`src/rtl/karatsuba_seq_ctrl.sv`:
```
// Sequential Karatsuba multiplier: three half-width sub-products share one
// combinational radix-4 Booth multiplier over three consecutive cycles.

module radix4acc #(
  parameter int N = 10
) (
  input  logic signed [N-1:0]   a,
  input  logic signed [N-1:0]   b,
  output logic signed [2*N-1:0] prod
);

  logic signed [2*N-1:0] ae;
  logic signed [2*N-1:0] pp;
  logic signed [2*N-1:0] acc;
  logic        [N:0]     bext;
  logic        [2:0]     trip;

  assign ae   = (2*N)'(a);
  assign bext = {b, 1'b0};

  // NOTE: blocking assignments are correct here; acc is a combinational
  // running sum rebuilt from zero on every evaluation, not stored state.
  always_comb begin
    acc  = '0;
    pp   = '0;
    trip = '0;
    for (int i = 0; i < N / 2; i++) begin
      trip = bext[2*i +: 3];
      unique case (trip)
        3'b001, 3'b010: pp = ae;
        3'b011:         pp = ae <<< 1;
        3'b100:         pp = -(ae <<< 1);
        3'b101, 3'b110: pp = -ae;
        default:        pp = '0;
      endcase
      acc = acc + (pp <<< (2 * i));
    end
  end

  assign prod = acc;

endmodule

module karatsuba_seq_ctrl #(
  parameter int W = 16
) (
  input  logic           clk,
  input  logic           rst,
  input  logic [W-1:0]   x,
  input  logic [W-1:0]   y,
  input  logic           in_valid,
  output logic           in_ready,
  output logic [2*W-1:0] p,
  output logic           out_valid,
  input  logic           out_ready
);

  localparam int H = W / 2;
  localparam int M = H + 2;

  typedef enum logic [2:0] {IDLE, LO, HI, MID, OUT} state_t;

  state_t state, next_state;

  logic        [W-1:0]   xr, yr;
  logic signed [M-1:0]   xl_e, yl_e, xh_e, yh_e, xs, ys;
  logic signed [M-1:0]   mul_a, mul_b;
  logic signed [2*M-1:0] prod, z0, z2, z1;
  logic signed [2*W-1:0] z0_e, z1_e, z2_e, p_next;

  assign xl_e = {{(M-H){1'b0}}, xr[H-1:0]};
  assign yl_e = {{(M-H){1'b0}}, yr[H-1:0]};
  assign xh_e = {{(M-H){xr[W-1]}}, xr[W-1:H]};
  assign yh_e = {{(M-H){yr[W-1]}}, yr[W-1:H]};
  assign xs   = xh_e + xl_e;
  assign ys   = yh_e + yl_e;

  radix4acc #(.N(M)) u_mul (
    .a    (mul_a),
    .b    (mul_b),
    .prod (prod)
  );

  // The combine runs modulo 2^(2W): truncating after a wider add is identical.
  assign z1     = prod - z2 - z0;
  assign z0_e   = (2*W)'(z0);
  assign z1_e   = (2*W)'(z1);
  assign z2_e   = (2*W)'(z2);
  assign p_next = (z2_e <<< (2 * H)) + (z1_e <<< H) + z0_e;

  always_ff @(posedge clk) begin
    if (rst) state <= IDLE;
    else     state <= next_state;
  end

  // NOTE: every output of this block gets a default first so no path
  // through the case leaves a signal unassigned, which would infer a latch.
  always_comb begin
    next_state = state;
    mul_a      = '0;
    mul_b      = '0;
    unique case (state)
      IDLE: if (in_valid) next_state = LO;
      LO: begin
        mul_a      = xl_e;
        mul_b      = yl_e;
        next_state = HI;
      end
      HI: begin
        mul_a      = xh_e;
        mul_b      = yh_e;
        next_state = MID;
      end
      MID: begin
        mul_a      = xs;
        mul_b      = ys;
        next_state = OUT;
      end
      OUT:     if (out_ready) next_state = IDLE;
      default: next_state = IDLE;
    endcase
  end

  // NOTE: datapath registers are reset too, so a reset mid-operation leaves
  // p at zero and no stale partial product survives into the next request.
  always_ff @(posedge clk) begin
    if (rst) begin
      xr <= '0;
      yr <= '0;
      z0 <= '0;
      z2 <= '0;
      p  <= '0;
    end else begin
      if (state == IDLE && in_valid) begin
        xr <= x;
        yr <= y;
      end
      if (state == LO)  z0 <= prod;
      if (state == HI)  z2 <= prod;
      if (state == MID) p  <= p_next;
    end
  end

  assign in_ready  = (state == IDLE);
  assign out_valid = (state == OUT);

endmodule

```
`config.mk`:
```
export PLATFORM = ihp-sg13g2
export DESIGN_NAME = karatsuba_seq_ctrl
export DESIGN_NICKNAME = d
export VERILOG_FILES = /design/src/rtl/karatsuba_seq_ctrl.sv
export SDC_FILE = /design/constraint.sdc
export NUM_CORES = 1
export LEC_CHECK = 0
export BUFFER_PORTS_ARGS = -buffer_cell sg13g2_buf_2
export CAP_MARGIN = 15
export CORE_UTILIZATION = 65
export DETAILED_ROUTE_END_ITERATION = 8
export PLACE_DENSITY = 0.83
export SYNTH_ARGS = -nofsm -noshare
export SYNTH_HDL_FRONTEND = slang
export SYNTH_SLANG_ARGS = --single-unit
```
`constraint.sdc`:
```
create_clock -name clk -period 8.9 [get_ports clk]
set_input_delay 0 -clock clk [delete_from_list [all_inputs] [get_ports clk]]
set_output_delay 0 -clock clk [all_outputs]
set_load 0.02 [all_outputs]
```
; Yosys cells after proc, flatten, opt, wreduce, memory -nomap -nowiden
; Cells that the tools add are included.
[op_classes]
n_reduce_logical = 11
muxes = 10
n_eq_ne = 33
n_addsub = 12
[op_table]
columns = operator, count
row1 = 20-bit adder, 4
row2 = 18-bit one-hot mux with 4 select lines, 1
row3 = 16-bit one-hot mux with 4 select lines, 1
row4 = 10-bit one-hot mux with 3 select lines, 2
row5 = 20-bit one-hot mux with 3 select lines, 1
row6 = 14-bit one-hot mux with 4 select lines, 1
row7 = 12-bit one-hot mux with 4 select lines, 1
row8 = 20-bit subtractor, 2
row9 = "3-bit equality test, second input constant", 13
row10 = 32-bit by 20-bit adder with 32-bit output, 1
row11 = 32-bit by 28-bit adder with 32-bit output, 1
row12 = "3-bit by 2-bit equality test with 1-bit output, second input constant", 10
row13 = 8-bit by 9-bit adder with 10-bit output, 2
row14 = 10-bit negation with 20-bit output, 1
row15 = 11-bit negation with 20-bit output, 1
row16 = 2-bit OR reduction, 8
row17 = "3-bit by 1-bit equality test with 1-bit output, second input constant", 5
row18 = 3-bit one-hot mux with 5 select lines, 1
row19 = 3-bit 2-to-1 mux, 2
row20 = "2-bit equality test, second input constant", 2
row21 = 3-bit zero test, 1
row22 = "2-bit by 1-bit equality test with 1-bit output, second input constant", 1
row23 = "2-bit by 1-bit inequality test with 1-bit output, second input constant", 1
row24 = "2-bit inequality test, second input constant", 1
row25 = 2 further kinds, 2
[word_totals]
word_cells = 72
in_bits = 36
regBits = 107
out_inout_bits = 34

; Logic depth before layout (Yosys ltp)
; Gate-level depths: netlist of the first run.
[depth]
ltp_word = 13
ltp_mapped = 60
mapped_depth_nobuf = 38

; By module
; From an unflattened synthesis of the first run, not the netlist that was laid out.
[hier_totals]
cells_unflattened = 2597
hier_area_um2 = 29913.2
[by_module_without_submodules]
columns = module, cells_per_inst, seq_area_each_um2, instances, area_each_um2
row1 = karatsuba_seq_ctrl, 1546, 5241.8, 1, 19171.5
row2 = radix4acc, 1051, 0.0, 1, 10741.7

; Worst setup path before layout of the first run
; OpenSTA, ideal clock, no wires.
[synth_timing]
path_kind = register to register
startpoint = register yr[8]
endpoint = register p[30]
t_required_ns = 8.775
t_arrival_ns = 6.272
path_buffers = 18
path_stages_with_launch = 57
slack_ns = 2.503
setup_ns = 0.125
period_less_slack_ns = 6.397
path_cell_list = dfrbpq_1 > buf_8 > a22oi_1 > buf_8 > o21ai_1 > buf_4 > a221oi_1 > buf_4 > nand3b_1 > buf_4 > a22oi_1 > buf_8 > and2_1 > buf_4 > a21o_1 > a221oi_1 > buf_1 > xnor2_1 > [21 not listed] > a221oi_1 > and3_2 > buf_8 > or4_1 > and3_2 > a21oi_2 > mux2_1 > nand3_1 > buf_8 > xnor2_1 > nand2_1 > a21o_1 > buf_4 > a21o_1 > a221oi_1 > xnor2_1 > nand2_2 > a21oi_2
[synth_between]
elab_chain_len = 13
elab_cells_between_ends = 50
cone_classes = 9 x add/sub / 27 x eq/ne / 6 x mux / 8 x reduce/logical
[synth_rtl]
columns = item, line_no
row1 = from (decl), 65  ; logic [W-1:0] xr, yr;
row2 = from (signal assigned), 136  ; yr <= y;
row3 = 8-bit by 9-bit adder with 10-bit output, 76  ; assign ys = yh_e + yl_e;
row4 = 10-bit one-hot mux with 3 select lines *, 102  ; unique case (state)
row5 = 3-bit equality test (tied with other cells), 29  ; unique case (trip)
row6 = 2-bit OR reduction, 29
row7 = 18-bit one-hot mux with 4 select lines, 29
row8 = 20-bit adder (3 in series), 36  ; acc = acc + (pp <<< (2 * i));
row9 = 20-bit adder *, 36
row10 = 20-bit subtractor * (2 in series), 85  ; assign z1 = prod - z2 - z0;
row11 = 32-bit by 28-bit adder with 32-bit output *, 89  ; assign p_next = (z2_e <<< (2 * H)) + (z1_e <<< H) + z0_e;
row12 = 32-bit by 20-bit adder with 32-bit output *, 89
row13 = to (signal assigned), 140  ; if (state == MID) p <= p_next;
row14 = to (decl), 53  ; output logic [2*W-1:0] p,
; Mark *: on every way between the ends. The rest lies on a longest branch, timed or not.
; A chain may end at the register's enable or synchronous reset.

; Worst setup path in the final report of the first run
[layout_timing]
startpoint = register xr[1]
endpoint = register p[31]
[layout_between]
elab_chain_len = 12
elab_cells_between_ends = 17
cone_classes = 11 x add/sub / 6 x mux
[layout_rtl]
columns = item, line_no
row1 = from (decl), 65
row2 = from (signal assigned), 128  ; xr <= '0;
row3 = from (signal assigned), 135  ; xr <= x;
row4 = 8-bit by 9-bit adder with 10-bit output, 75  ; assign xs = xh_e + xl_e;
row5 = 10-bit one-hot mux with 3 select lines *, 102
row6 = 11-bit negation with 20-bit output or 10-bit negation with 20-bit output (tied branches), "32, 33"
row7 = 18-bit one-hot mux with 4 select lines or 20-bit one-hot mux with 3 select lines (tied branches), 29
row8 = 20-bit adder (3 in series), 36
row9 = 20-bit adder *, 36
row10 = 20-bit subtractor * (2 in series), 85
row11 = 32-bit by 28-bit adder with 32-bit output *, 89
row12 = 32-bit by 20-bit adder with 32-bit output *, 89
; Marks and branches as above.

==> impl_metrics.json, run 1 <==
{
  "fin_hold_ws_ns": 0.243,
  "metal4_usage_pct": 1.54,
  "finalHoldViolCount": 0,
  "max-slew-margin-rel_pct": 73.6,
  "outcome": "finished with violations",
  "synthTopCellsByCount": "nand2_1, nor2_1, a21oi_1",
  "routed_wl_mm": 71.4,
  "multiInputGateArea_um2": 22200,
  "hpwl_mm": 56.7,
  "htreeDepth": 4,
  "ys_ff_latch": 105,
  "die_y_um": 257,
  "ys.flop_type": "dfrbpq_1",
  "n_antenna_cell": 0,
  "ys_types": 41,
  "synthCells": 2754,
  "slowest_stage": "a221oi_1",
  "taps": 0,
  "violations": "max-fanout violations",
  "grt_max_degree": 17,
  "vias": 19884,
  "ctsRootBufferMaster": "buf_8",
  "avgSynthCellArea_um2": 11.6,
  "clockBufferDepth": 2,
  "drive_gt1_share_pct": 5.02,
  "fill_cells": 2592,
  "ys_warn_count": 1,
  "metal3_usage_pct": 19.9,
  "ir_drop_mv": 2.24,
  "viasPerCell": 7.18,
  "chipWidth_um": 257,
  "critPathKind": "reg2reg",
  "grt_pass1_wl_mm": 113,
  "num_rows": 58,
  "cts_made_buffers": 17,
  "ff2ff_path_depth": 44,
  "cts_tree": "built",
  "setup_slack_ns": 0.517,
  "dp_slack_ns": 0.557,
  "drt_iter0_drc": 1896,
  "yosysSeqAreaShare_pct": 16.1,
  "ios": 70,
  "required_ns": 9.08,
  "post_drt_wl_per_cell_um": 25.8,
  "tightest_slew_ns": 0.662,
  "worst_path_largest_cell_delay_ns": 0.52,
  "yosys.area.top_type": "dfrbpq_1",
  "clock_sinks": 105,
  "regArea_um2": 5140,
  "min_period_over_period_pct": 94.2,
  "max_freq_mhz": 119,
  "yosysMostFrequentCell": "nand2_1",
  "leakagePower_nw": 1170,
  "worstPathArrival_ns": 8.56,
  "grt_use_total_pct": 14.0,
  "synth.area.top_cells": "dfrbpq_1, xnor2_1, nand2_1, a21oi_1, nor2_1",
  "period_minus_slack_ns": 8.38,
  "clk_pin_slew_ns": 0.03,
  "use_metal2_pct": 36.3,
  "final_nets": 2799,
  "io_buffers": 69,
  "synth.cell_area_um2": 31900,
  "maxCapViolCount": 0,
  "worstHoldPathType": "in2reg",
  "core_area_um2": 48400,
  "drv_fanout": 1,
  "top_usage_layer": "Metal2",
  "yosysTopAreaCellShare_pct": 16.1,
  "crit_path_end_kind": "flip-flop",
  "cpMostUsedCell": "buf_1",
  "setup_viol": 0,
  "crit_fanout": 8,
  "grt_pass1_vias": 17984,
  "grt_overflow_total": 0,
  "initial_core_util_pct": 65.9,
  "drt_first_pass_iters": 5,
  "antenna_left": 0,
  "place.gp.congestion": 0.567,
  "drv_slew": 0,
  "min_path_cells": 4,
  "finClkSkew_ns": 0.0138,
  "antenna_found_initial": 0,
  "cp-start-kind": "flip-flop",
  "die-area_um2": 65800,
  "clk_latency_ns": 0.31,
  "drc": 0,
  "area_growth_pct": 0.136,
  "powerDensity_nw_per_um2": 64.1
}
critical path: cells and delay by family (launching register included):
| family | cells | cell delay [ns] |
|---|---|---|
| AOI/OAI and AO/OA | 18 | 3.36 |
| xor gates and xnor gates | 6 | 1.24 |
| buffers and inverters | 6 | 1.10 |
| DFF | 1 | 0.24 |
| muxes | 1 | 0.17 |
| and+or+nand+nor | 13 | 2.15 |
area by class of cell:
cell class,count,share of cell area [%]
Tie cell,105,2.39
Inverter,67,1.16
Timing Repair Buffer,308,8.49
Sequential cell,105,16.1
Clock buffer,17,2.35
Clock inverter,7,0.119
Multi-Input combinational cell,2159,69.4
repair_timing:
action / 4_1_cts / 5_1_grt
hold endpoints to repair: 38 / 0
resized for setup: 0 / 1
setup endpoints to repair: 0 / 3
hold buffers: 38 / 0
setup buffers: 0 / 13
final timing paths:
kind | endpoint | startpoint | slack (ns)
max | p[31]$_SDFFE_PP0P_ | xr[1]$_SDFFE_PP0P_ | 0.52
min | yr[14]$_SDFFE_PP0P_ | y[14] | 0.24
max reg2reg | p[31]$_SDFFE_PP0P_ | xr[1]$_SDFFE_PP0P_ | 0.52
min reg2reg | p[26]$_SDFFE_PP0P_ | p[26]$_SDFFE_PP0P_ | 0.29
metal layers:
layer	share of wire, %	wire length (µm)
Metal2	47	33900
Metal3	40	28600
Metal4	12	8640
Metal5	0.41	296
cells by family after synthesis:
kind of cell	count (synthesis)	share of synthesized area, %
AO/OA/AOI/OAI	676	22.6
XOR/XNOR	207	9.42
buffers and inverters	489	14.4
multiplexers	43	2.51
AND/OR/NAND/NOR	1233	34.9
other	1	0.0228
flip-flops	105	16.1
flip-flops by register name (all words and copies together) (netlist names):
signal  flops
p          32
yr         16
state       3
xr         16
z2         19
z0         19
placed cells by master, fill, tap and decap left out, types with 7 or more instances in the layout:
cell and n:
buf_16 16, a22oi_1 71, and4_1 27, xnor2_1 165, a221oi_1 101, nand3_1 116, nor4_2 11, inv_1 71
nand2_2 8, or3_1 25, or2_1 40, nor3_1 106, buf_2 73, a21o_1 92, nand4_1 51, dfrbpq_1 105
o21ai_1 169, and2_1 92, nor2_1 255, and3_1 28, xor2_1 42, mux2_1 42, a21oi_2 12, nor4_1 49
nor3_2 7, tiehi 105, dlygate4sd3_1 38, nand2b_1 40, or4_1 25, a21oi_1 230, buf_1 197, nor2b_1 26
nand3b_1 22, nand2_1 298
where the power goes:
group	internal (mW)	switching [mW]
Clock	0.272	0.157
Sequential	0.670	0.0219
Combinational	0.373	0.554
Total	1.31	0.732
metrics by stage:
stage	cell area, µm²	setup TNS (ns)	instances	power (mW)	util (%)
3_3_place_gp	30400	0	2693	1.54	62.8
3_5_place_dp	30400	0	2693	1.57	62.8
6_report	31900	0	2768	2.05	66.0
2_1_floorplan	32700	0	2858	1.50	-
5_1_grt	31900	-0.0579	2768	2.16	66.0
4_1_cts	31800	0	2755	2.02	65.8
No activity file was read; power rests on OpenSTA's default activity.
==> inputs of run 2 (changes only) <==
Settings changed: ABC_AREA set to 1, BUFFER_PORTS_ARGS -buffer_cell sg13g2_buf_2 to -buffer_cell sg13g2_buf_1, CORE_UTILIZATION 65 to 64, PLACE_DENSITY 0.83 to 0.84, SETUP_SLACK_MARGIN set to 0.1.
==> run 2 against run 1 <==
Net effect:
- the flow still finishes with violations (max-fanout violations)
- final cell count is 27% lower
- clock power down 3%
- setup slack improved by 2.4 ns
- hold slack improved by 0.031 ns
- total power up 14%
- register-to-register slack improved by 2.4 ns
- critical endpoint is now p[30]$_SDFFE_PP0P_
- largest power group unchanged
- highest routed layer unchanged
==> impl_metrics.json, run 2 <==
{
  "finalHoldViolCount": 0,
  "hpwl_mm": 32.7,
  "ys_warn_count": 1,
  "cts_setup_buffers": 0,
  "placed_area_um2": 21400,
  "fill_cells": 1644,
  "clk_latency_ns": 0.30,
  "drive_gt1_share_pct": 8.89,
  "ir_drop_mv": 2.69,
  "setup_viol": 0,
  "synth.area.top_cells": "dfrbpq_1, nand2_1, nand3_1, a21oi_1, o21ai_1",
  "fin_tns_setup_ns": 0,
  "post_drt_wl_per_cell_um": 19.9,
  "routed_wl_mm": 40.2,
  "final_area_um2": 22800,
  "yosys.area.top_type": "dfrbpq_1",
  "yosysSeqAreaShare_pct": 24.7,
  "violations": "max-fanout violations",
  "cts_made_buffers": 17,
  "chipWidth_um": 216,
  "yosysMostFrequentCell": "nand2_1",
  "reg_top3": "p (32), z0 (19), z2 (19)",
  "die-area_um2": 46400,
  "maxCapViolCount": 0,
  "outcome": "finished with violations",
  "initial_core_util_pct": 65.2,
  "clock_sinks": 105,
  "grt_pass1_wl_mm": 64.8,
  "critPathKind": "reg2reg",
  "taps": 0,
  "min_period_over_period_pct": 67.5,
  "antenna_left": 0,
  "drt_first_pass_iters": 5,
  "leakagePower_nw": 693,
  "final_common_cell": "nand2_1",
  "io_buffers": 69,
  "holdBufCountCts": 38,
  "drv_slew": 0,
  "die_y_um": 216,
  "grt_setup_unrepaired": "no",
  "drv_fanout": 1,
  "top_register": "p",
  "num_rows": 47,
  "drc": 0,
  "powerDensity_nw_per_um2": 102,
  "synthTopCellsByCount": "nand2_1, inv_1, nand3_1",
  "crit_fanout": 8,
  "area_growth_pct": 9.28,
  "core_area_um2": 32000,
  "regArea_um2": 5140,
  "drt_iter0_drc": 777,
  "antenna_found_initial": 0,
  "critical-path-top-delay-family": "simple AND/OR/NAND/NOR gates",
  "cts.repair.resized": 0,
  "worst_path_largest_cell_delay_ns": 0.30,
  "layout_common_cells": "nand2_1, inv_1, nand3_1",
  "clockBufferDepth": 2,
  "worstPathArrival_ns": 6.18,
  "vias": 11784,
  "ctsRootBufferMaster": "buf_8",
  "use_metal2_pct": 30.0,
  "metal4_usage_pct": 0.571,
  "ys.flop_type": "dfrbpq_1",
  "crit_buf_inv": 6,
  "metal3_usage_pct": 17.0,
  "multiInputGateArea_um2": 13300,
  "required_ns": 9.08,
  "avgSynthCellArea_um2": 11.2,
  "grt_max_degree": 17,
  "synthCells": 1855,
  "place.gp.congestion": 0.538,
  "n_antenna_cell": 0,
  "grt_use_total_pct": 11.5,
  "period_minus_slack_ns": 6.01,
  "crit_path_end_kind": "flip-flop",
  "worstHoldPathType": "in2reg",
  "cts_tree": "built",
  "clk_pin_slew_ns": 0.03,
  "ys_ff_latch": 105,
  "htreeDepth": 4,
  "cpMostUsedCell": "nand2_1",
  "grt_pass1_vias": 11155,
  "top_usage_layer": "Metal2",
  "ys_types": 35,
  "yosysTopAreaCellShare_pct": 24.7,
  "max-slew-margin-rel_pct": 72.8,
  "finClkSkew_ns": 0.0122,
  "viasPerCell": 5.82,
  "tightest_slew_ns": 0.682,
  "max_freq_mhz": 166,
  "cp-start-kind": "flip-flop",
  "synth.cell_area_um2": 20900,
  "final_nets": 2056,
  "slowest_stage": "nor2_1",
  "ios": 70,
  "grt_overflow_total": 0,
  "largest_reg_flops": 32
}
## run 2: cell types whose count changed in the layout (fill, tap and decap cells not counted), sizes merged, moves of 99 or more
cell,change
nor2,-135
nand2,+157
nor3,-101
buf,-139
a221oi,-99
inv,+151
## run 2: worst reg2reg max path, delay by kind of cell (launching register included)
kind,cells,stage delay [ns]
compound gates,7,0.78
simple gates,37,3.37
xor+xnor,5,0.78
buf+inv,6,0.74
flops,1,0.18
## run 2: power by group
part	switching (mW)	internal, mW
registers	0.0372	0.701
clock network	0.144	0.272
logic	0.723	0.448
total	0.905	1.42
## run 2: cell type report
type	count	share of cell area (%)
Sequential cell	105	22.6
Timing Repair Buffer	169	6.89
Multi-Input combinational cell	1404	58.2
Clock buffer	17	3.29
Clock inverter	7	0.167
Inverter	218	5.54
Tie cell	105	3.34
## run 2: path summary, 6_finish.rpt
path	startpoint	to	slack [ns]	cells past startpoint
worst max-delay path	state[2]$_SDFFE_PP0P_	p[30]$_SDFFE_PP0P_	2.89	55
worst min-delay path	y[5]	yr[5]$_SDFFE_PP0P_	0.27	4
worst max register to register	state[2]$_SDFFE_PP0P_	p[30]$_SDFFE_PP0P_	2.89	55
worst min register to register	xr[0]$_SDFFE_PP0P_	xr[0]$_SDFFE_PP0P_	0.32	2
## run 2: per-layer routing
metal	share of wire, %	wire (µm)	up-vias
Metal2	53	21300	5132
Metal1	-	-	6180
Metal3	39	15800	437
Metal5	0.48	192	-
Metal4	7.5	3000	35
## run 2: logic make-up (layout without fill, tap and decap cells)
| kind of cell | count (synthesis) | count (layout) | synth area share, % |
|---|---|---|---|
| compound gates | 355 | 355 | 16.0 |
| xor+xnor | 170 | 170 | 11.8 |
| buf+inv | 345 | 411 | 11.7 |
| flops | 105 | 105 | 24.7 |
| other cells | 1 | 105 | 0.0348 |
| simple gates | 879 | 879 | 35.8 |
## run 2: per-stage QoR
stage	instances	power (mW)	worst slack [ns]	util [%]	hold WS (ns)
global placement	1963	1.84	3.22	66.9	0.202
CTS	2025	2.32	2.95	71.3	0.235
global route	2025	2.49	2.19	71.3	0.260
finish	2025	2.33	2.89	71.3	0.274
floorplan	1959	1.73	4.30	-	0.141
detailed placement	1963	1.88	2.98	66.9	0.208
==> inputs of run 3 (changes only) <==
Clock period 8.9 ns to 5.71 ns, I/O delays scaled along.
==> run 3 against run 2 <==
Net effect:
- the run still ends with max-fanout violations unresolved
- via count is 8.0% higher
- sequential share of layout area is 1.3 points lower
- fmax is 11% higher
- sequential cell count stayed put
- hold slack hardly changed
==> impl_metrics.json, run 3 (synthesis results as in run 2) <==
{
  "metal4_usage_pct": 0.505,
  "viasPerCell": 5.89,
  "crit_fanout": 6,
  "finalHoldViolCount": 0,
  "drv_fanout": 1,
  "intPower_mw": 2.32,
  "drt_first_pass_iters": 7,
  "grt_overflow_total": 0,
  "largest_reg_flops": 32,
  "area_growth_pct": 16.0,
  "grt_use_total_pct": 12.0,
  "drive_gt1_share_pct": 13.3,
  "setup_viol": 0,
  "vias": 12723,
  "num_rows": 47,
  "drc": 0,
  "drt_iter0_drc": 902,
  "clock_sinks": 105,
  "fin_hold_ws_ns": 0.274,
  "max-slew-margin-rel_pct": 86.7,
  "clk_pin_slew_ns": 0.03,
  "place.gp.congestion": 0.536,
  "worstHoldPathType": "in2reg",
  "fill_cells": 1518,
  "cp-start-kind": "flip-flop",
  "maxCapViolCount": 0,
  "use_metal2_pct": 32.6,
  "min_period_over_period_pct": 95.1,
  "cpMostUsedCell": "nand2_2",
  "grt_pass1_vias": 11437,
  "ctsRootBufferMaster": "buf_8",
  "crit_path_end_kind": "flip-flop",
  "layout_common_cells": "nand2_1, buf_1, inv_1",
  "final_util_pct": 75.7,
  "die-area_um2": 46400,
  "slowest_stage": "dfrbpq_2",
  "hpwl_mm": 32.8,
  "period_minus_slack_ns": 5.43,
  "power_frac_seq_pct": 30.1,
  "powerDensity_nw_per_um2": 158,
  "post_drt_wl_per_cell_um": 20.3,
  "finClkSkew_ns": 0.0104,
  "clk_latency_ns": 0.31,
  "dp.cells": 1975,
  "antenna_found_initial": 0,
  "io_buffers": 69,
  "ios": 70,
  "tightest_slew_ns": 0.334,
  "htreeDepth": 4,
  "leakagePower_nw": 633,
  "die_y_um": 216,
  "worstPathArrival_ns": 5.62,
  "routed_wl_mm": 43.9,
  "power_switching_mw": 1.52,
  "top_usage_layer": "Metal2",
  "multiInputGateArea_um2": 13600,
  "violations": "max-fanout violations",
  "initial_core_util_pct": 65.2,
  "metal3_usage_pct": 16.7,
  "worst_path_largest_cell_delay_ns": 0.20,
  "reg_top3": "p (32), z0 (19), z2 (19)",
  "clockBufferDepth": 2,
  "grt_pass1_wl_mm": 67.6,
  "regArea_um2": 5150,
  "cts_made_buffers": 17,
  "grt_setup_unrepaired": "yes",
  "outcome": "finished with violations",
  "max_freq_mhz": 184,
  "fin_tns_setup_ns": 0,
  "final_common_cell": "nand2_1",
  "chipWidth_um": 216,
  "taps": 0,
  "critPathKind": "reg2reg",
  "final_area_um2": 24200,
  "placed_area_um2": 21500,
  "fin_cells": 2159,
  "ir_drop_mv": 3.84,
  "clkPwrFrac_pct": 17.1,
  "top_register": "p",
  "p_sw_share_pct": 39.6,
  "cts_tree": "built",
  "drv_slew": 0,
  "grt_max_degree": 17,
  "final_nets": 2190,
  "core_area_um2": 32000,
  "power_frac_comb_pct": 52.8,
  "n_antenna_cell": 0,
  "required_ns": 5.90,
  "antenna_left": 0
}
-- run 3: power by group through the flow --
| stage | Combinational (mW) | Clock [mW] | Sequential (mW) |
|---|---|---|---|
| finish | 2.02 | 0.657 | 1.15 |
| global route | 2.24 | 0.694 | 1.16 |
| CTS | 1.82 | 0.664 | 1.15 |
| detailed placement | 1.77 | 0 | 1.16 |
| global placement | 1.70 | 0 | 1.16 |
| floorplan | 1.57 | 0 | 1.13 |
-- run 3: metal layers --
metal,wire (µm),up-vias
Metal1,-,6455
Metal2,22900,5595
Metal3,16500,652
Metal4,4430,21
Metal5,89,-
-- run 3: area by class of cell --
class | instances | area share (%)
clock buffer | 17 | 3.10
clock inverter | 7 | 0.157
inverter | 218 | 5.23
multi-input combinational | 1404 | 56.1
sequential | 105 | 21.3
tie | 105 | 3.15
timing repair buffer | 303 | 11.0
-- run 3: per-stage QoR --
| stage | power, mW | worst slack (ns) |
|---|---|---|
| CTS | 3.63 | 0.139 |
| global route | 4.09 | -0.226 |
| finish | 3.83 | 0.281 |
| global placement | 2.86 | 0.261 |
| floorplan | 2.69 | 1.11 |
| detailed placement | 2.93 | 0.0175 |
-- run 3: worst max-delay path, delay by kind of cell, from the launching register on --
family                 cells  cell delay, ns
AND/OR/NAND/NOR           38            3.13
flip-flops                 1            0.20
XOR/XNOR                   9            1.48
buffers and inverters      3            0.22
AO/OA/AOI/OAI              3            0.31
-- run 3: final timing paths --
path / startpoint / to / slack (ns) / depth (start not counted)
hold / removal: y[13] / yr[13]$_SDFFE_PP0P_ / 0.27 / 4
setup / recovery: xr[9]$_SDFFE_PP0P_ / p[31]$_SDFFE_PP0P_ / 0.28 / 53
setup reg to reg: xr[9]$_SDFFE_PP0P_ / p[31]$_SDFFE_PP0P_ / 0.28 / 53
hold reg to reg: yr[0]$_SDFFE_PP0P_ / yr[0]$_SDFFE_PP0P_ / 0.32 / 2
-- run 3: repair_timing --
action,4_1_cts,5_1_grt
gates cloned,0,0
hold buffers,39,0
endpoints found under the hold margin,37,0
endpoints found under the setup margin,4,8
setup buffers,2,119
pin swaps,2,95
gates resized for setup,4,97
